**src/rtl/spi_master.sv**
```systemverilog
// SPI mode-0 master: valid/ready byte input, tx_last closes the chip-select frame,
// and each received byte is returned with a one-cycle strobe.
module spi_master #(
  parameter int unsigned CLK_DIV  = 8,
  parameter int unsigned CS_SETUP = 2,
  parameter int unsigned CS_HOLD  = 2
) (
  input  logic       clk_i,
  input  logic       rst_i,
  input  logic       tx_valid_i,
  input  logic [7:0] tx_data_i,
  input  logic       tx_last_i,
  output logic       tx_ready_o,
  output logic [7:0] rxd_out_o,
  output logic       rxd_flag_o,
  output logic       busy_o,
  output logic       cs_o,
  output logic       sck_o,
  output logic       mosi_o,
  input  logic       miso_i
);

  localparam int unsigned DivW     = $clog2(CLK_DIV);
  localparam int unsigned GuardMax = (CS_SETUP > CS_HOLD) ? CS_SETUP : CS_HOLD;
  localparam int unsigned GuardW   = $clog2(GuardMax + 1);

  localparam logic [DivW-1:0]   DivLast   = DivW'(CLK_DIV - 1);
  localparam logic [GuardW-1:0] SetupLast = GuardW'(CS_SETUP - 1);
  localparam logic [GuardW-1:0] HoldLast  = GuardW'(CS_HOLD - 1);

  typedef enum logic [2:0] {StIdle, StSetup, StShift, StNext, StHold} state_e;

  state_e            state_q, state_d;
  logic [DivW-1:0]   div_cnt_q, div_cnt_d;
  logic [GuardW-1:0] guard_q, guard_d;
  logic [2:0]        bit_cnt_q, bit_cnt_d;
  logic [6:0]        tx_q, tx_d;
  logic [6:0]        rx_q, rx_d;
  logic              last_q, last_d;
  logic              tx_ready_q, tx_ready_d;
  logic [7:0]        rxd_q, rxd_d;
  logic              rxd_flag_q, rxd_flag_d;
  logic              cs_q, cs_d;
  logic              sck_q, sck_d;
  logic              mosi_q, mosi_d;
  logic              miso_meta_q, miso_sync_q;
  logic              accept;

  assign accept = tx_valid_i & tx_ready_q;

  always_comb begin
    state_d    = state_q;
    div_cnt_d  = div_cnt_q;
    guard_d    = guard_q;
    bit_cnt_d  = bit_cnt_q;
    tx_d       = tx_q;
    rx_d       = rx_q;
    last_d     = last_q;
    rxd_d      = rxd_q;
    rxd_flag_d = 1'b0;
    cs_d       = cs_q;
    sck_d      = sck_q;
    mosi_d     = mosi_q;

    unique case (state_q)
      StIdle: begin
        cs_d  = 1'b1;
        sck_d = 1'b0;
        if (accept) begin
          state_d = StSetup;
          cs_d    = 1'b0;
          mosi_d  = tx_data_i[7];
          tx_d    = tx_data_i[6:0];
          last_d  = tx_last_i;
          guard_d = '0;
        end
      end
      StSetup: begin
        if (guard_q == SetupLast) begin
          state_d   = StShift;
          div_cnt_d = '0;
          bit_cnt_d = '0;
        end else begin
          guard_d = guard_q + GuardW'(1);
        end
      end
      StShift: begin
        if (div_cnt_q == DivLast) begin
          div_cnt_d = '0;
          if (!sck_q) begin
            sck_d = 1'b1;
          end else begin
            // Falling edge: sample MISO late in the high phase, then advance MOSI.
            sck_d     = 1'b0;
            rx_d      = {rx_q[5:0], miso_sync_q};
            bit_cnt_d = bit_cnt_q + 3'd1;
            if (bit_cnt_q == 3'd7) begin
              rxd_d      = {rx_q, miso_sync_q};
              rxd_flag_d = 1'b1;
              guard_d    = '0;
              state_d    = last_q ? StHold : StNext;
            end else begin
              mosi_d = tx_q[6];
              tx_d   = {tx_q[5:0], 1'b0};
            end
          end
        end else begin
          div_cnt_d = div_cnt_q + DivW'(1);
        end
      end
      StNext: begin
        cs_d  = 1'b0;
        sck_d = 1'b0;
        if (accept) begin
          state_d   = StShift;
          mosi_d    = tx_data_i[7];
          tx_d      = tx_data_i[6:0];
          last_d    = tx_last_i;
          div_cnt_d = '0;
          bit_cnt_d = '0;
        end
      end
      StHold: begin
        if (guard_q == HoldLast) begin
          state_d = StIdle;
          cs_d    = 1'b1;
        end else begin
          guard_d = guard_q + GuardW'(1);
        end
      end
      default: state_d = StIdle;
    endcase

    tx_ready_d = (state_d == StIdle) || (state_d == StNext);
  end

  always_ff @(posedge clk_i) begin
    if (rst_i) begin
      state_q     <= StIdle;
      div_cnt_q   <= '0;
      guard_q     <= '0;
      bit_cnt_q   <= '0;
      tx_q        <= '0;
      rx_q        <= '0;
      last_q      <= 1'b0;
      tx_ready_q  <= 1'b0;
      rxd_q       <= 8'h00;
      rxd_flag_q  <= 1'b0;
      cs_q        <= 1'b1;
      sck_q       <= 1'b0;
      mosi_q      <= 1'b0;
      miso_meta_q <= 1'b0;
      miso_sync_q <= 1'b0;
    end else begin
      state_q     <= state_d;
      div_cnt_q   <= div_cnt_d;
      guard_q     <= guard_d;
      bit_cnt_q   <= bit_cnt_d;
      tx_q        <= tx_d;
      rx_q        <= rx_d;
      last_q      <= last_d;
      tx_ready_q  <= tx_ready_d;
      rxd_q       <= rxd_d;
      rxd_flag_q  <= rxd_flag_d;
      cs_q        <= cs_d;
      sck_q       <= sck_d;
      mosi_q      <= mosi_d;
      miso_meta_q <= miso_i;
      miso_sync_q <= miso_meta_q;
    end
  end

  assign tx_ready_o = tx_ready_q;
  assign rxd_out_o  = rxd_q;
  assign rxd_flag_o = rxd_flag_q;
  assign busy_o     = (state_q != StIdle);
  assign cs_o       = cs_q;
  assign sck_o      = sck_q;
  assign mosi_o     = mosi_q;

endmodule
```
**config.mk**
```make
export PLATFORM = ihp-sg13g2
export DESIGN_NAME = spi_master
export DESIGN_NICKNAME = d
export VERILOG_FILES = /design/src/rtl/spi_master.sv
export SDC_FILE = /design/constraint.sdc
export NUM_CORES = 1
export LEC_CHECK = 0
export BUFFER_PORTS_ARGS = -buffer_cell sg13g2_buf_2
export CELL_PAD_IN_SITES_DETAIL_PLACEMENT = 1
export CELL_PAD_IN_SITES_GLOBAL_PLACEMENT = 1
export CORE_AREA = 30 30 123 126
export CTS_CLUSTER_DIAMETER = 100
export CTS_CLUSTER_SIZE = 7
export DETAILED_ROUTE_END_ITERATION = 10
export DIE_AREA = 0 0 153 156
export PLACE_DENSITY = 0.78
export REMOVE_ABC_BUFFERS = 1
export SKIP_CTS_REPAIR_TIMING = 1
export SLEW_MARGIN = 30
export SYNTH_ARGS = -nofsm -noshare
export SYNTH_HDL_FRONTEND = slang
export SYNTH_SLANG_ARGS = --single-unit
export TNS_END_PERCENT = 100
```
**constraint.sdc**
```tcl
create_clock -name clk_i -period 1.5 [get_ports clk_i]
set_input_delay 0.15 -clock clk_i [delete_from_list [all_inputs] [get_ports clk_i]]
set_output_delay 0.15 -clock clk_i [all_outputs]
set_load 0.005 [all_outputs]
```
== Word level (Yosys, flattened, before mapping) ==
Cells that the tools add are included.

* $add $sub $neg: 3
* Equal/unequal tests: 18
* Multiplexer cells: 39
* Bitwise gates (word level): 4
* Reduce and logical (&&, ||, !) cells: 20

{| class="wikitable"
|+ Operators with widths
! cell !! number
|-
| $mux 3 || 13
|-
| $mux 7 || 4
|-
| $ne 2x2->1 const B || 9
|-
| $pmux 3 s3 || 2
|-
| $pmux 3 s5 || 1
|-
| $pmux 7 s2 || 1
|-
| $reduce_bool 3->1 || 4
|-
| $mux 2 || 5
|-
| $reduce_and 5->1 || 2
|-
| $eq 3x2->1 const B || 3
|-
| $eq 3x3->1 const B || 3
|-
| $mux 1 || 9
|-
| $add 3x1->3 const B || 2
|-
| $logic_not 3->1 || 2
|-
| $pmux 2 s3 || 1
|-
| $reduce_and 2->1 || 3
|-
| $reduce_and 3->1 || 2
|-
| $reduce_and 6->1 || 1
|-
| $pmux 1 s2 || 2
|-
| $reduce_and 4->1 || 1
|-
| $reduce_or 2->1 || 2
|-
| $reduce_or 4->1 || 1
|-
| $eq 3x1->1 const B || 1
|-
| $not 1->1 || 3
|-
| 7 further kinds || 7
|}

* Flip-flop bits (word level): 41
* Input port bits: 13
* Output and inout port bits: 14
* Logic and storage cells: 99

== Depth between registers and ports, before layout ==
Gate-level depths: netlist (run 1).

* Depth after elaboration: 7
* Depth in mapped cells: 7
* Gate-level depth less buffers: 5

== Worst setup path after synthesis (run 1) ==
OpenSTA, ideal clock, no wires.

* Path type: register -> register
* Start: register div_cnt_q[0]
* End: register tx_q[1]
* Library setup time: 0.122 ns
* Data arrival time: 1.045 ns
* Required time: 1.378 ns
* Path slack: 0.333 ns
* Cell stages (with the launch flop): 7
* Buffers on the path: 1
* Clock period less this slack: 1.167 ns
* Path through: dfrbpq_1 and4_1 buf_8 nand3_1 a21oi_2 mux2_1 nor2b_1

* Word-level cells in the longest chain between the ends: 3

{| class="wikitable"
|+ Ends and longest elaborated chain
! what !! line !! RTL
|-
| from (decl) || 34 || <nowiki>logic [DivW-1:0] div_cnt_q, div_cnt_d;</nowiki>
|-
| from (signal assigned) || 156 || <nowiki>div_cnt_q <= div_cnt_d;</nowiki>
|-
| $eq 3x3->1 || 88 || <nowiki>if (div_cnt_q == DivLast) begin</nowiki>
|-
| $ne 2x2->1 (no source line) || n/a ||
|-
| $reduce_and 5->1 (no source line) || n/a ||
|-
| to (signal assigned) || 159 || <nowiki>tx_q <= tx_d;</nowiki>
|-
| to (decl) || 37 || <nowiki>logic [6:0] tx_q, tx_d;</nowiki>
|}

Every way passes these cells.
A chain may end at the register's enable or synchronous reset.

== Worst setup path after layout (run 1) ==
Ends and elaborated chain as after synthesis.

==> results of run 1 <==
-- report_power, final --
part | internal (mW) | switching, mW
clock network | 0.235 | 0.257
logic | 0.0760 | 0.0757
registers | 1.50 | 0.0138
total | 1.82 | 0.346
-- cell families after synthesis --
logic type | after synthesis
AND/OR/NAND/NOR | 105
AO/OA/AOI/OAI | 46
flip-flops | 41
buffers and inverters | 22
multiplexers | 15
XOR/XNOR | 1
other | 1
-- state kept, by name (all words and copies together), names as in the netlist --
| name | count |
|---|---|
| rxd_out_o | 8 |
| rx_q | 7 |
| tx_q | 7 |
| bit_cnt_q | 3 |
| div_cnt_q | 3 |
| state_q | 3 |
| guard_q | 2 |
| cs_o | 1 |
| last_q | 1 |
| miso_meta_q | 1 |
| miso_sync_q | 1 |
| mosi_o | 1 |
| rxd_flag_o | 1 |
| sck_o | 1 |
| tx_ready_o | 1 |
-- cells in the mapped netlist (all sizes together) --
library cell,number
dfrbpq,41
nand2,38
a21oi,29
mux2,15
nor2,15
nor2b,15
buf,14
nand2b,9
inv,8
nand3,8
o21ai,8
nor3,6
and2,4
a21o,3
a221oi,3
a22oi,3
and4,3
nand4,2
and3,1
nand3b,1
nor4,1
or2,1
or4,1
tiehi,1
xnor2,1
-- critical path: stages (launching register included) --
cell	delay, ns
dfrbpq_1	0.26
and4_1	0.29
nand3_1	0.15
a21oi_2	0.11
buf_2	0.16
mux2_1	0.18
nor2b_1	0.07
-- area by class of cell --
cell class / instances / area (um2) / share of cell area (%)
sequential: 41 / 2010 / 44.1
multi-input combinational: 167 / 1660 / 36.5
timing repair buffer: 45 / 376 / 8.24
tie: 41 / 298 / 6.53
clock buffer: 9 / 131 / 2.87
inverter: 8 / 43.5 / 0.956
clock inverter: 7 / 38.1 / 0.836
-- per-stage QoR --
stage          instances  hold slack [ns]  util, %
2_1_floorplan        257            0.203        -
3_3_place_gp         302            0.248     50.1
3_5_place_dp         302            0.253     50.1
4_1_cts              318           0.0658     52.0
5_1_grt              318           0.0530     52.0
6_report             318           0.0744     52.0
-- how the worst max path moves through the flow --
| stage | from | to | slack (ns) | cells after the start |
|---|---|---|---|---|
| floorplan | div_cnt_q[0] | state_q[2] | 0.33 | 5 |
| global placement | div_cnt_q[0] | tx_q[6] | 0.24 | 6 |
| detailed placement | div_cnt_q[0] | tx_q[5] | 0.19 | 6 |
| CTS | div_cnt_q[0] | tx_q[5] | 0.16 | 6 |
| global route | div_cnt_q[0] | tx_q[6] | 0.09 | 6 |
| finish | div_cnt_q[0] | tx_q[1] | 0.16 | 6 |
-- per-layer routing --
| metal | wire, um | track usage [%] | vias to the layer above | share of wire, % |
|---|---|---|---|---|
| Metal5 | 0 | 0 | - | 0 |
| Metal1 | - | - | 942 | - |
| Metal3 | 3040 | 6.45 | 14 | 42 |
| Metal4 | 64 | 0 | 0 | 0.89 |
| Metal2 | 4060 | 10.6 | 725 | 57 |
==> reports/metrics.cfg, run 1 <==
[clocking]
cts-root-buf=buf_4
cts.sinks=41
cts_tree=done
htreeDepth=3
cts_buffers=9
clk_latency_ns=0.22
clk_path_buf_depth=2
clk_pin_slew_ns=0.05

[die]
core_mm2=0.00875
start_util_pct=44.0
die_height_um=156
dieArea_mm2=0.0239
rows=25
die_w_um=153
pin_count=27
tap_cells=0

[layout]
drive_gt1_share_pct=15.1
fill_cells=625
final_area_mm2=0.00456
n_antenna_cell=0
mostFrequentLayoutCells=dfrbpq_1, tiehi, nand2_1
nets=326
syn_to_final_growth_pct=18.2

[worst_hold_path]
hold_end=miso_meta_q
min-delay-start=miso_i
hold_path.class=input pin to flip-flop
min_path_cells=2

[power_and_ir_drop]
powerDensity_mw_per_mm2=475
power_mw=2.16
leakage_nw=246
ir_worst_vdd_mv=3.80

[sta]
min_period_ns=1.34
fmax_mhz=747
setup_viol=0
fin_setup_tns_ns=0
setup_slack_ns=0.161
drv_fanout=0
maxSlewViolCount=0
rsz0062_at_grt=false
skew_ns=0.00614
max_slew_margin_pct=90.6
period_share_pct=89.3
worst_pin_slew_ns=0.235
finalHoldViolations=0

[logic_synthesis]
synth_compound_gate_area_share_pct=11.8
synth_comb_area_leader=simple AND/OR/NAND/NOR gates
yosys.area.top_type=dfrbpq_1
synth_cells=231
ys_ff_latch=41
avgSynthCellArea_um2=16.7
ys_seq_area_share_pct=52.1
synth_area_leaders=dfrbpq_1, nand2_1, a21oi_1
netlist_area_mm2=0.00385
yosysTopAreaCellShare_pct=52.1
yosysWarningCount=1
synth_xor_area_share_pct=0.377
ys_types=33
muxShareOfSynthArea_pct=7.34
synthSimpleGateAreaFrac_pct=23.6

[grt]
grt_use_total_pct=4.14
grt_pass1_wl_um=11100
grt_overflow_total=0
antenna_found_initial=0
grt_max_degree=9
grt_pass1_vias=1792

[routing]
first_pass_iters=4
detail_route.iter0.violations=94
via_per_inst=5.29
wire_per_inst_um=22.5
totalWireLength_um=7160
num_vias=1681
ant_nets=0
drc_errors=0

[place]
place_area_mm2=0.00439
dp_hpwl_um=5580
preCtsSetupSlack_ns=0.188
finalWeightedCongestion=0.488
port-buffer-count=26

[worst_setup_path]
cp_max_fo=8
critPathArrivalTime_ns=1.44
regToRegEndpoint=tx_q[1]
critPathKind=flip-flop to flip-flop
required_ns=1.60
endpoint_kind=flip-flop
reg2reg_depth=6
start_kind=flip-flop
timing.rr.start=div_cnt_q[0]
r2r_slack_ns=0.16

[job]
drv_cap=0

[run_status]
status=finished clean

(Power assumes the default switching activity.)
==> run 2: changes to the inputs <==
--- a/config.mk
+++ b/config.mk
@@ -5,10 +5,12 @@
 export SDC_FILE = /design/constraint.sdc
 export NUM_CORES = 1
 export LEC_CHECK = 0
+export ABC_CLOCK_PERIOD_IN_PS = 1500
 export BUFFER_PORTS_ARGS = -buffer_cell sg13g2_buf_2
 export CELL_PAD_IN_SITES_DETAIL_PLACEMENT = 1
 export CELL_PAD_IN_SITES_GLOBAL_PLACEMENT = 1
 export CORE_AREA = 30 30 123 126
+export CTS_BUF_LIST = sg13g2_buf_16
 export CTS_CLUSTER_DIAMETER = 100
 export CTS_CLUSTER_SIZE = 7
 export DETAILED_ROUTE_END_ITERATION = 10
==> run 2 against run 1 <==
- non-clock buffer count did not move
- count of clock-buffer cells in the layout unchanged
- clock skew shrank 0.0029 ns
- sequential cell count stayed put
- sequential share of layout area fell by 2.5 points
- maximum frequency increased by 0.36%
- core utilization increased by 3.2 points
- largest cell class unchanged
- highest routed layer unchanged
==> reports/metrics.cfg, run 2 (synthesis gave the netlist of run 1 again) <==
[sta]
max_slew_margin_pct=91.2  ; +0.59 points
maxSlewViolCount=0  ; unchanged
worst_pin_slew_ns=0.221  ; -0.0147 ns
fin_setup_tns_ns=0  ; unchanged
skew_ns=0.00323  ; -0.00291 ns
setup_slack_ns=0.165  ; +0.00477 ns
period_share_pct=89.0  ; -0.32 points
rsz0062_at_grt=false
drv_fanout=0  ; unchanged
fmax_mhz=749  ; +0.36%
finalHoldViolations=0  ; unchanged
min_period_ns=1.33  ; -0.00477 ns
setup_viol=0  ; unchanged

[layout]
mostFrequentLayoutCells=dfrbpq_1, tiehi, nand2_1
drive_gt1_share_pct=15.1  ; unchanged
nets=326  ; unchanged
syn_to_final_growth_pct=25.4
largest_register_ffs=8  ; unchanged
n_antenna_cell=0  ; unchanged

[worst_setup_path]
cp_max_fo=8  ; unchanged
start_kind=flip-flop
required_ns=1.54  ; -0.06 ns
endpoint_kind=flip-flop
critPathKind=flip-flop to flip-flop
critPathArrivalTime_ns=1.38  ; -0.06 ns

[clocking]
cts_buffers=9  ; unchanged
clk_pin_slew_ns=0.02  ; -0.03 ns
cts-root-buf=buf_16
clk_path_buf_depth=2  ; unchanged
htreeDepth=3  ; unchanged
cts_tree=done
clk_latency_ns=0.16  ; -0.06 ns
cts.sinks=41  ; unchanged

[place]
port-buffer-count=26  ; unchanged
finalWeightedCongestion=0.488  ; unchanged
dp_hpwl_um=5580  ; unchanged
preCtsSetupSlack_ns=0.188  ; unchanged

[grt]
grt_overflow_total=0  ; unchanged
grt_pass1_wl_um=11400  ; +2.8%
grt_max_degree=9  ; unchanged
grt_pass1_vias=1815  ; +1.3%
grt_use_total_pct=4.32  ; +0.19 points
antenna_found_initial=0  ; unchanged

[power_and_ir_drop]
leakage_nw=237  ; -3.4%
ir_worst_vdd_mv=3.89  ; +2.4%
powerDensity_mw_per_mm2=606  ; +28%

[die]
dieArea_mm2=0.0239  ; unchanged
start_util_pct=44.0  ; unchanged
die_w_um=153  ; unchanged
tap_cells=0  ; unchanged
pin_count=27  ; unchanged
rows=25  ; unchanged
die_height_um=156  ; unchanged
core_mm2=0.00875  ; unchanged

[routing]
wl_metal3_um=3110  ; +2.3%
totalWireLength_um=7330  ; +2.3%
wire_per_inst_um=23.1  ; +2.3%
num_vias=1681  ; unchanged
detail_route.iter0.violations=89  ; -5.3%
wl_metal4_um=83  ; +30%
drc_errors=0  ; unchanged
ant_nets=0  ; unchanged
first_pass_iters=4  ; unchanged
top_layer=Metal4
via_per_inst=5.29  ; unchanged
wirelength_metal2_um=4140  ; +2.0%

[run_status]
status=finished clean

[worst_hold_path]
hold_path.class=input pin to flip-flop

[job]
drv_cap=0  ; unchanged

-- run 2: critical path, cell delays in order, from the launching register on --
cell,delay [ns]
dfrbpq_1,0.25
and4_1,0.29
nand3_1,0.15
a21oi_2,0.11
buf_2,0.16
mux2_1,0.18
nor2b_1,0.07
-- run 2: area by class of cell --
| type | count | area, um2 |
|---|---|---|
| inverters | 8 | 43.5 |
| clock inverters | 7 | 38.1 |
| clock buffers | 9 | 408 |
| multi-input cells | 167 | 1660 |
| flip-flops and latches | 41 | 2010 |
| repair buffers | 45 | 376 |
| tie cells | 41 | 298 |
| fillers | 601 | 3920 |
-- run 2: worst paths after layout --
kind	start	to	slack, ns	cells past startpoint
worst max register to register	div_cnt_q[0]	tx_q[5]	0.17	6
worst max-delay path	div_cnt_q[0]	tx_q[5]	0.17	6
worst min register to register	miso_meta_q	miso_sync_q	0.26	1
worst min-delay path	miso_i	miso_meta_q	0.14	2
-- run 2: layer usage --
metal   up-vias  track usage (%)
Metal1      944                -
Metal2      719             11.1
Metal3       18             6.74
Metal4        0                0
Metal5        -                0
-- run 2: report_power, final --
| group | switching [mW] | total (mW) | internal, mW |
|---|---|---|---|
| Combinational | 0.0764 | 0.152 | 0.0760 |
| Sequential | 0.0136 | 1.53 | 1.51 |
| Clock | 0.364 | 1.25 | 0.885 |
-- run 2: metrics by stage --
step / hold slack, ns / cells / total power [mW] / utilization (%) / area (um2)
floorplan: 0.203 / 257 / 1.63 / - / 4010
global placement: 0.248 / 302 / 1.69 / 50.1 / 4390
detailed placement: 0.253 / 302 / 1.69 / 50.1 / 4390
CTS: 0.128 / 318 / 2.96 / 55.2 / 4830
global route: 0.126 / 318 / 3.01 / 55.2 / 4830
finish: 0.143 / 318 / 2.93 / 55.2 / 4830
==> run 3: changes to the inputs <==
--- a/config.mk
+++ b/config.mk
@@ -7,15 +7,14 @@
 export LEC_CHECK = 0
 export ABC_CLOCK_PERIOD_IN_PS = 1500
 export BUFFER_PORTS_ARGS = -buffer_cell sg13g2_buf_2
-export CELL_PAD_IN_SITES_DETAIL_PLACEMENT = 1
-export CELL_PAD_IN_SITES_GLOBAL_PLACEMENT = 1
-export CORE_AREA = 30 30 123 126
+export CAP_MARGIN = 10
+export CORE_AREA = 30 30 113 116
 export CTS_BUF_LIST = sg13g2_buf_16
 export CTS_CLUSTER_DIAMETER = 100
 export CTS_CLUSTER_SIZE = 7
 export DETAILED_ROUTE_END_ITERATION = 10
-export DIE_AREA = 0 0 153 156
-export PLACE_DENSITY = 0.78
+export DIE_AREA = 0 0 143 146
+export PLACE_DENSITY = 0.79
 export REMOVE_ABC_BUFFERS = 1
 export SKIP_CTS_REPAIR_TIMING = 1
 export SLEW_MARGIN = 30
==> run 3 against run 2 <==
- cell count down 0.31%
- core utilization increased by 15 points
- power is 0.54% lower
- largest cell class unchanged
- critical endpoint is now tx_q[4]
- non-clock buffer count down 1
- global-route usage increased by 0.089 points
- combinational power is essentially flat
- register-to-register slack about the same
- sequential cell count is the same
==> reports/metrics.cfg, run 3 (synthesis gave the netlist of run 1 again) <==
[worst_setup_path]
cp-endpoint=tx_q[4]
reg2reg_depth=6  ; unchanged
cp_slowest_cell=and4_1
crit_path_max_incr_delay_ns=0.26  ; -0.03 ns
worstPathCellList=and4_1 > nand3_1 > a21oi_2 > buf_1 > mux2_1 > nor2b_1
start_kind=flip-flop
cp_top_family=simple AND/OR/NAND/NOR gates
critPathKind=flip-flop to flip-flop
r2r_slack_ns=0.18  ; about the same
timing.rr.start=div_cnt_q[0]
critPathArrivalTime_ns=1.37  ; about the same
path_buf_inv=1  ; unchanged
required_ns=1.54  ; about the same
path_depth=6  ; unchanged
regToRegEndpoint=tx_q[4]
crit_start=div_cnt_q[0]
endpoint_kind=flip-flop
cp_max_fo=8  ; unchanged

[clocking]
cts_tree=done
cts-root-buf=buf_16
cts.sinks=41  ; unchanged
clk_pin_slew_ns=0.02  ; about the same
htreeDepth=3  ; unchanged
clk_path_buf_depth=2  ; unchanged
cts_buffers=9  ; unchanged
clk_latency_ns=0.16  ; about the same

[worst_hold_path]
hold_path.class=input pin to flip-flop

[power_and_ir_drop]
leakage_nw=156  ; -34%
powerDensity_mw_per_mm2=603  ; -0.42%
ir_worst_vdd_mv=5.09  ; +31%
swShare_pct=15.0  ; -0.45 points
power_mw=2.91  ; -0.54%
combPwrFrac_pct=5.2  ; about the same
clkPwrFrac_pct=42.4  ; -0.2 points
p_seq_share_pct=52.5  ; +0.3 points
p_int_mw=2.47  ; about the same
power.switching_mw=0.438  ; -3.4%

[sta]
fmax_mhz=755  ; +0.82%
setup_viol=0  ; unchanged
rsz0062_at_grt=false
period_share_pct=88.2  ; -0.72 points
worst_pin_slew_ns=0.229  ; +0.00867 ns
finalHoldViolations=0  ; unchanged
maxSlewViolCount=0  ; unchanged
min_period_ns=1.32  ; -0.0108 ns
drv_fanout=0  ; unchanged
skew_ns=0.00510  ; +0.00187 ns
max_slew_margin_pct=90.9  ; -0.35 points
fin_setup_tns_ns=0  ; unchanged
worst_hold_slack_ns=0.142  ; -0.000881 ns

[place]
dp_hpwl_um=4960  ; -11%
finalWeightedCongestion=0.481  ; -1.5%
port-buffer-count=26  ; unchanged
dp.cells=301  ; -0.33%

[die]
die_w_um=143  ; -6.5%
pin_count=27  ; unchanged
dieArea_mm2=0.0209  ; -13%
core_mm2=0.00687  ; -22%
die_height_um=146  ; -6.4%
rows=22  ; -12%
tap_cells=0  ; unchanged
start_util_pct=56.1  ; +12 points

[routing]
totalWireLength_um=6450  ; -12%
detail_route.iter0.violations=81  ; -9.0%
wire_per_inst_um=20.3  ; -12%
wirelength_metal2_um=3670  ; -11%
drc_errors=0  ; unchanged
wl_metal4_um=182  ; +120%
top_layer=Metal4
wl_metal3_um=2590  ; -17%
first_pass_iters=4  ; unchanged
ant_nets=0  ; unchanged
via_per_inst=5.32  ; +0.73%
num_vias=1688  ; +0.42%

[grt]
grt_pass1_wl_um=10300  ; -9.8%
grt_overflow_total=0  ; unchanged
grt_max_degree=9  ; unchanged
grt_pass1_vias=1734  ; -4.5%
antenna_found_initial=0  ; unchanged
grt_use_total_pct=4.41  ; +0.089 points

[layout]
seq_area_mm2=0.00201  ; unchanged
fin_cells=317  ; -0.31%
syn_to_final_growth_pct=25.3
fill_cells=331  ; -45%
nets=325  ; -0.31%
largest_register_ffs=8  ; unchanged
n_antenna_cell=0  ; unchanged
multi_input_area_mm2=0.00166  ; unchanged
mostFrequentLayoutCells=dfrbpq_1, tiehi, nand2_1
drive_gt1_share_pct=15.5  ; +0.36 points

[run_status]
status=finished clean

[job]
drv_cap=0  ; unchanged

-- run 3: changes by cell type in the layout (fill, tap and decap cells not counted) --
| cell | previous run | this run |
|---|---|---|
| buf_1 | 18 | 16 |
| buf_2 | 27 | 28 |
-- run 3: through the flow --
step	util, %	setup slack, ns	instance area [um2]
after global routing	70.3	0.0778	4830
after global placement	63.8	0.239	4380
after floorplan	-	0.329	4010
after CTS	70.3	0.180	4830
final	70.3	0.176	4830
after detailed placement	63.8	0.180	4380
-- run 3: power by group through the flow --
stage / clock network, mW / registers [mW] / logic [mW]
final: 1.23 / 1.53 / 0.151
after global routing: 1.29 / 1.53 / 0.167
after CTS: 1.25 / 1.53 / 0.150
after detailed placement: 0 / 1.54 / 0.148
after global placement: 0 / 1.54 / 0.146
after floorplan: 0 / 1.54 / 0.0971
-- run 3: cell type report --
| cell class | instances | share of cell area, % |
|---|---|---|
| multi-input combinational | 167 | 34.4 |
| inverter | 8 | 0.902 |
| clock inverter | 7 | 0.789 |
| clock buffer | 9 | 8.46 |
| sequential | 41 | 41.6 |
| timing repair buffer | 44 | 7.67 |
| tie | 41 | 6.16 |
-- run 3: layer usage --
layer / up-vias / track usage [%]
Metal1: 938 / -
Metal2: 726 / 11.8
Metal3: 24 / 6.36
Metal4: 0 / 0
Metal5: - / 0
-- run 3: worst min-delay path by stage --
stage / slack (ns) / depth (start not counted) / end / from
2_1_floorplan: 0.20 / 1 / bit_cnt_q[2] / rst_i
3_3_place_gp: 0.25 / 1 / miso_sync_q / miso_meta_q
3_5_place_dp: 0.26 / 1 / miso_sync_q / miso_meta_q
4_1_cts: 0.13 / 2 / miso_meta_q / miso_i
5_1_grt: 0.13 / 2 / miso_meta_q / miso_i
6_report: 0.14 / 2 / miso_meta_q / miso_i
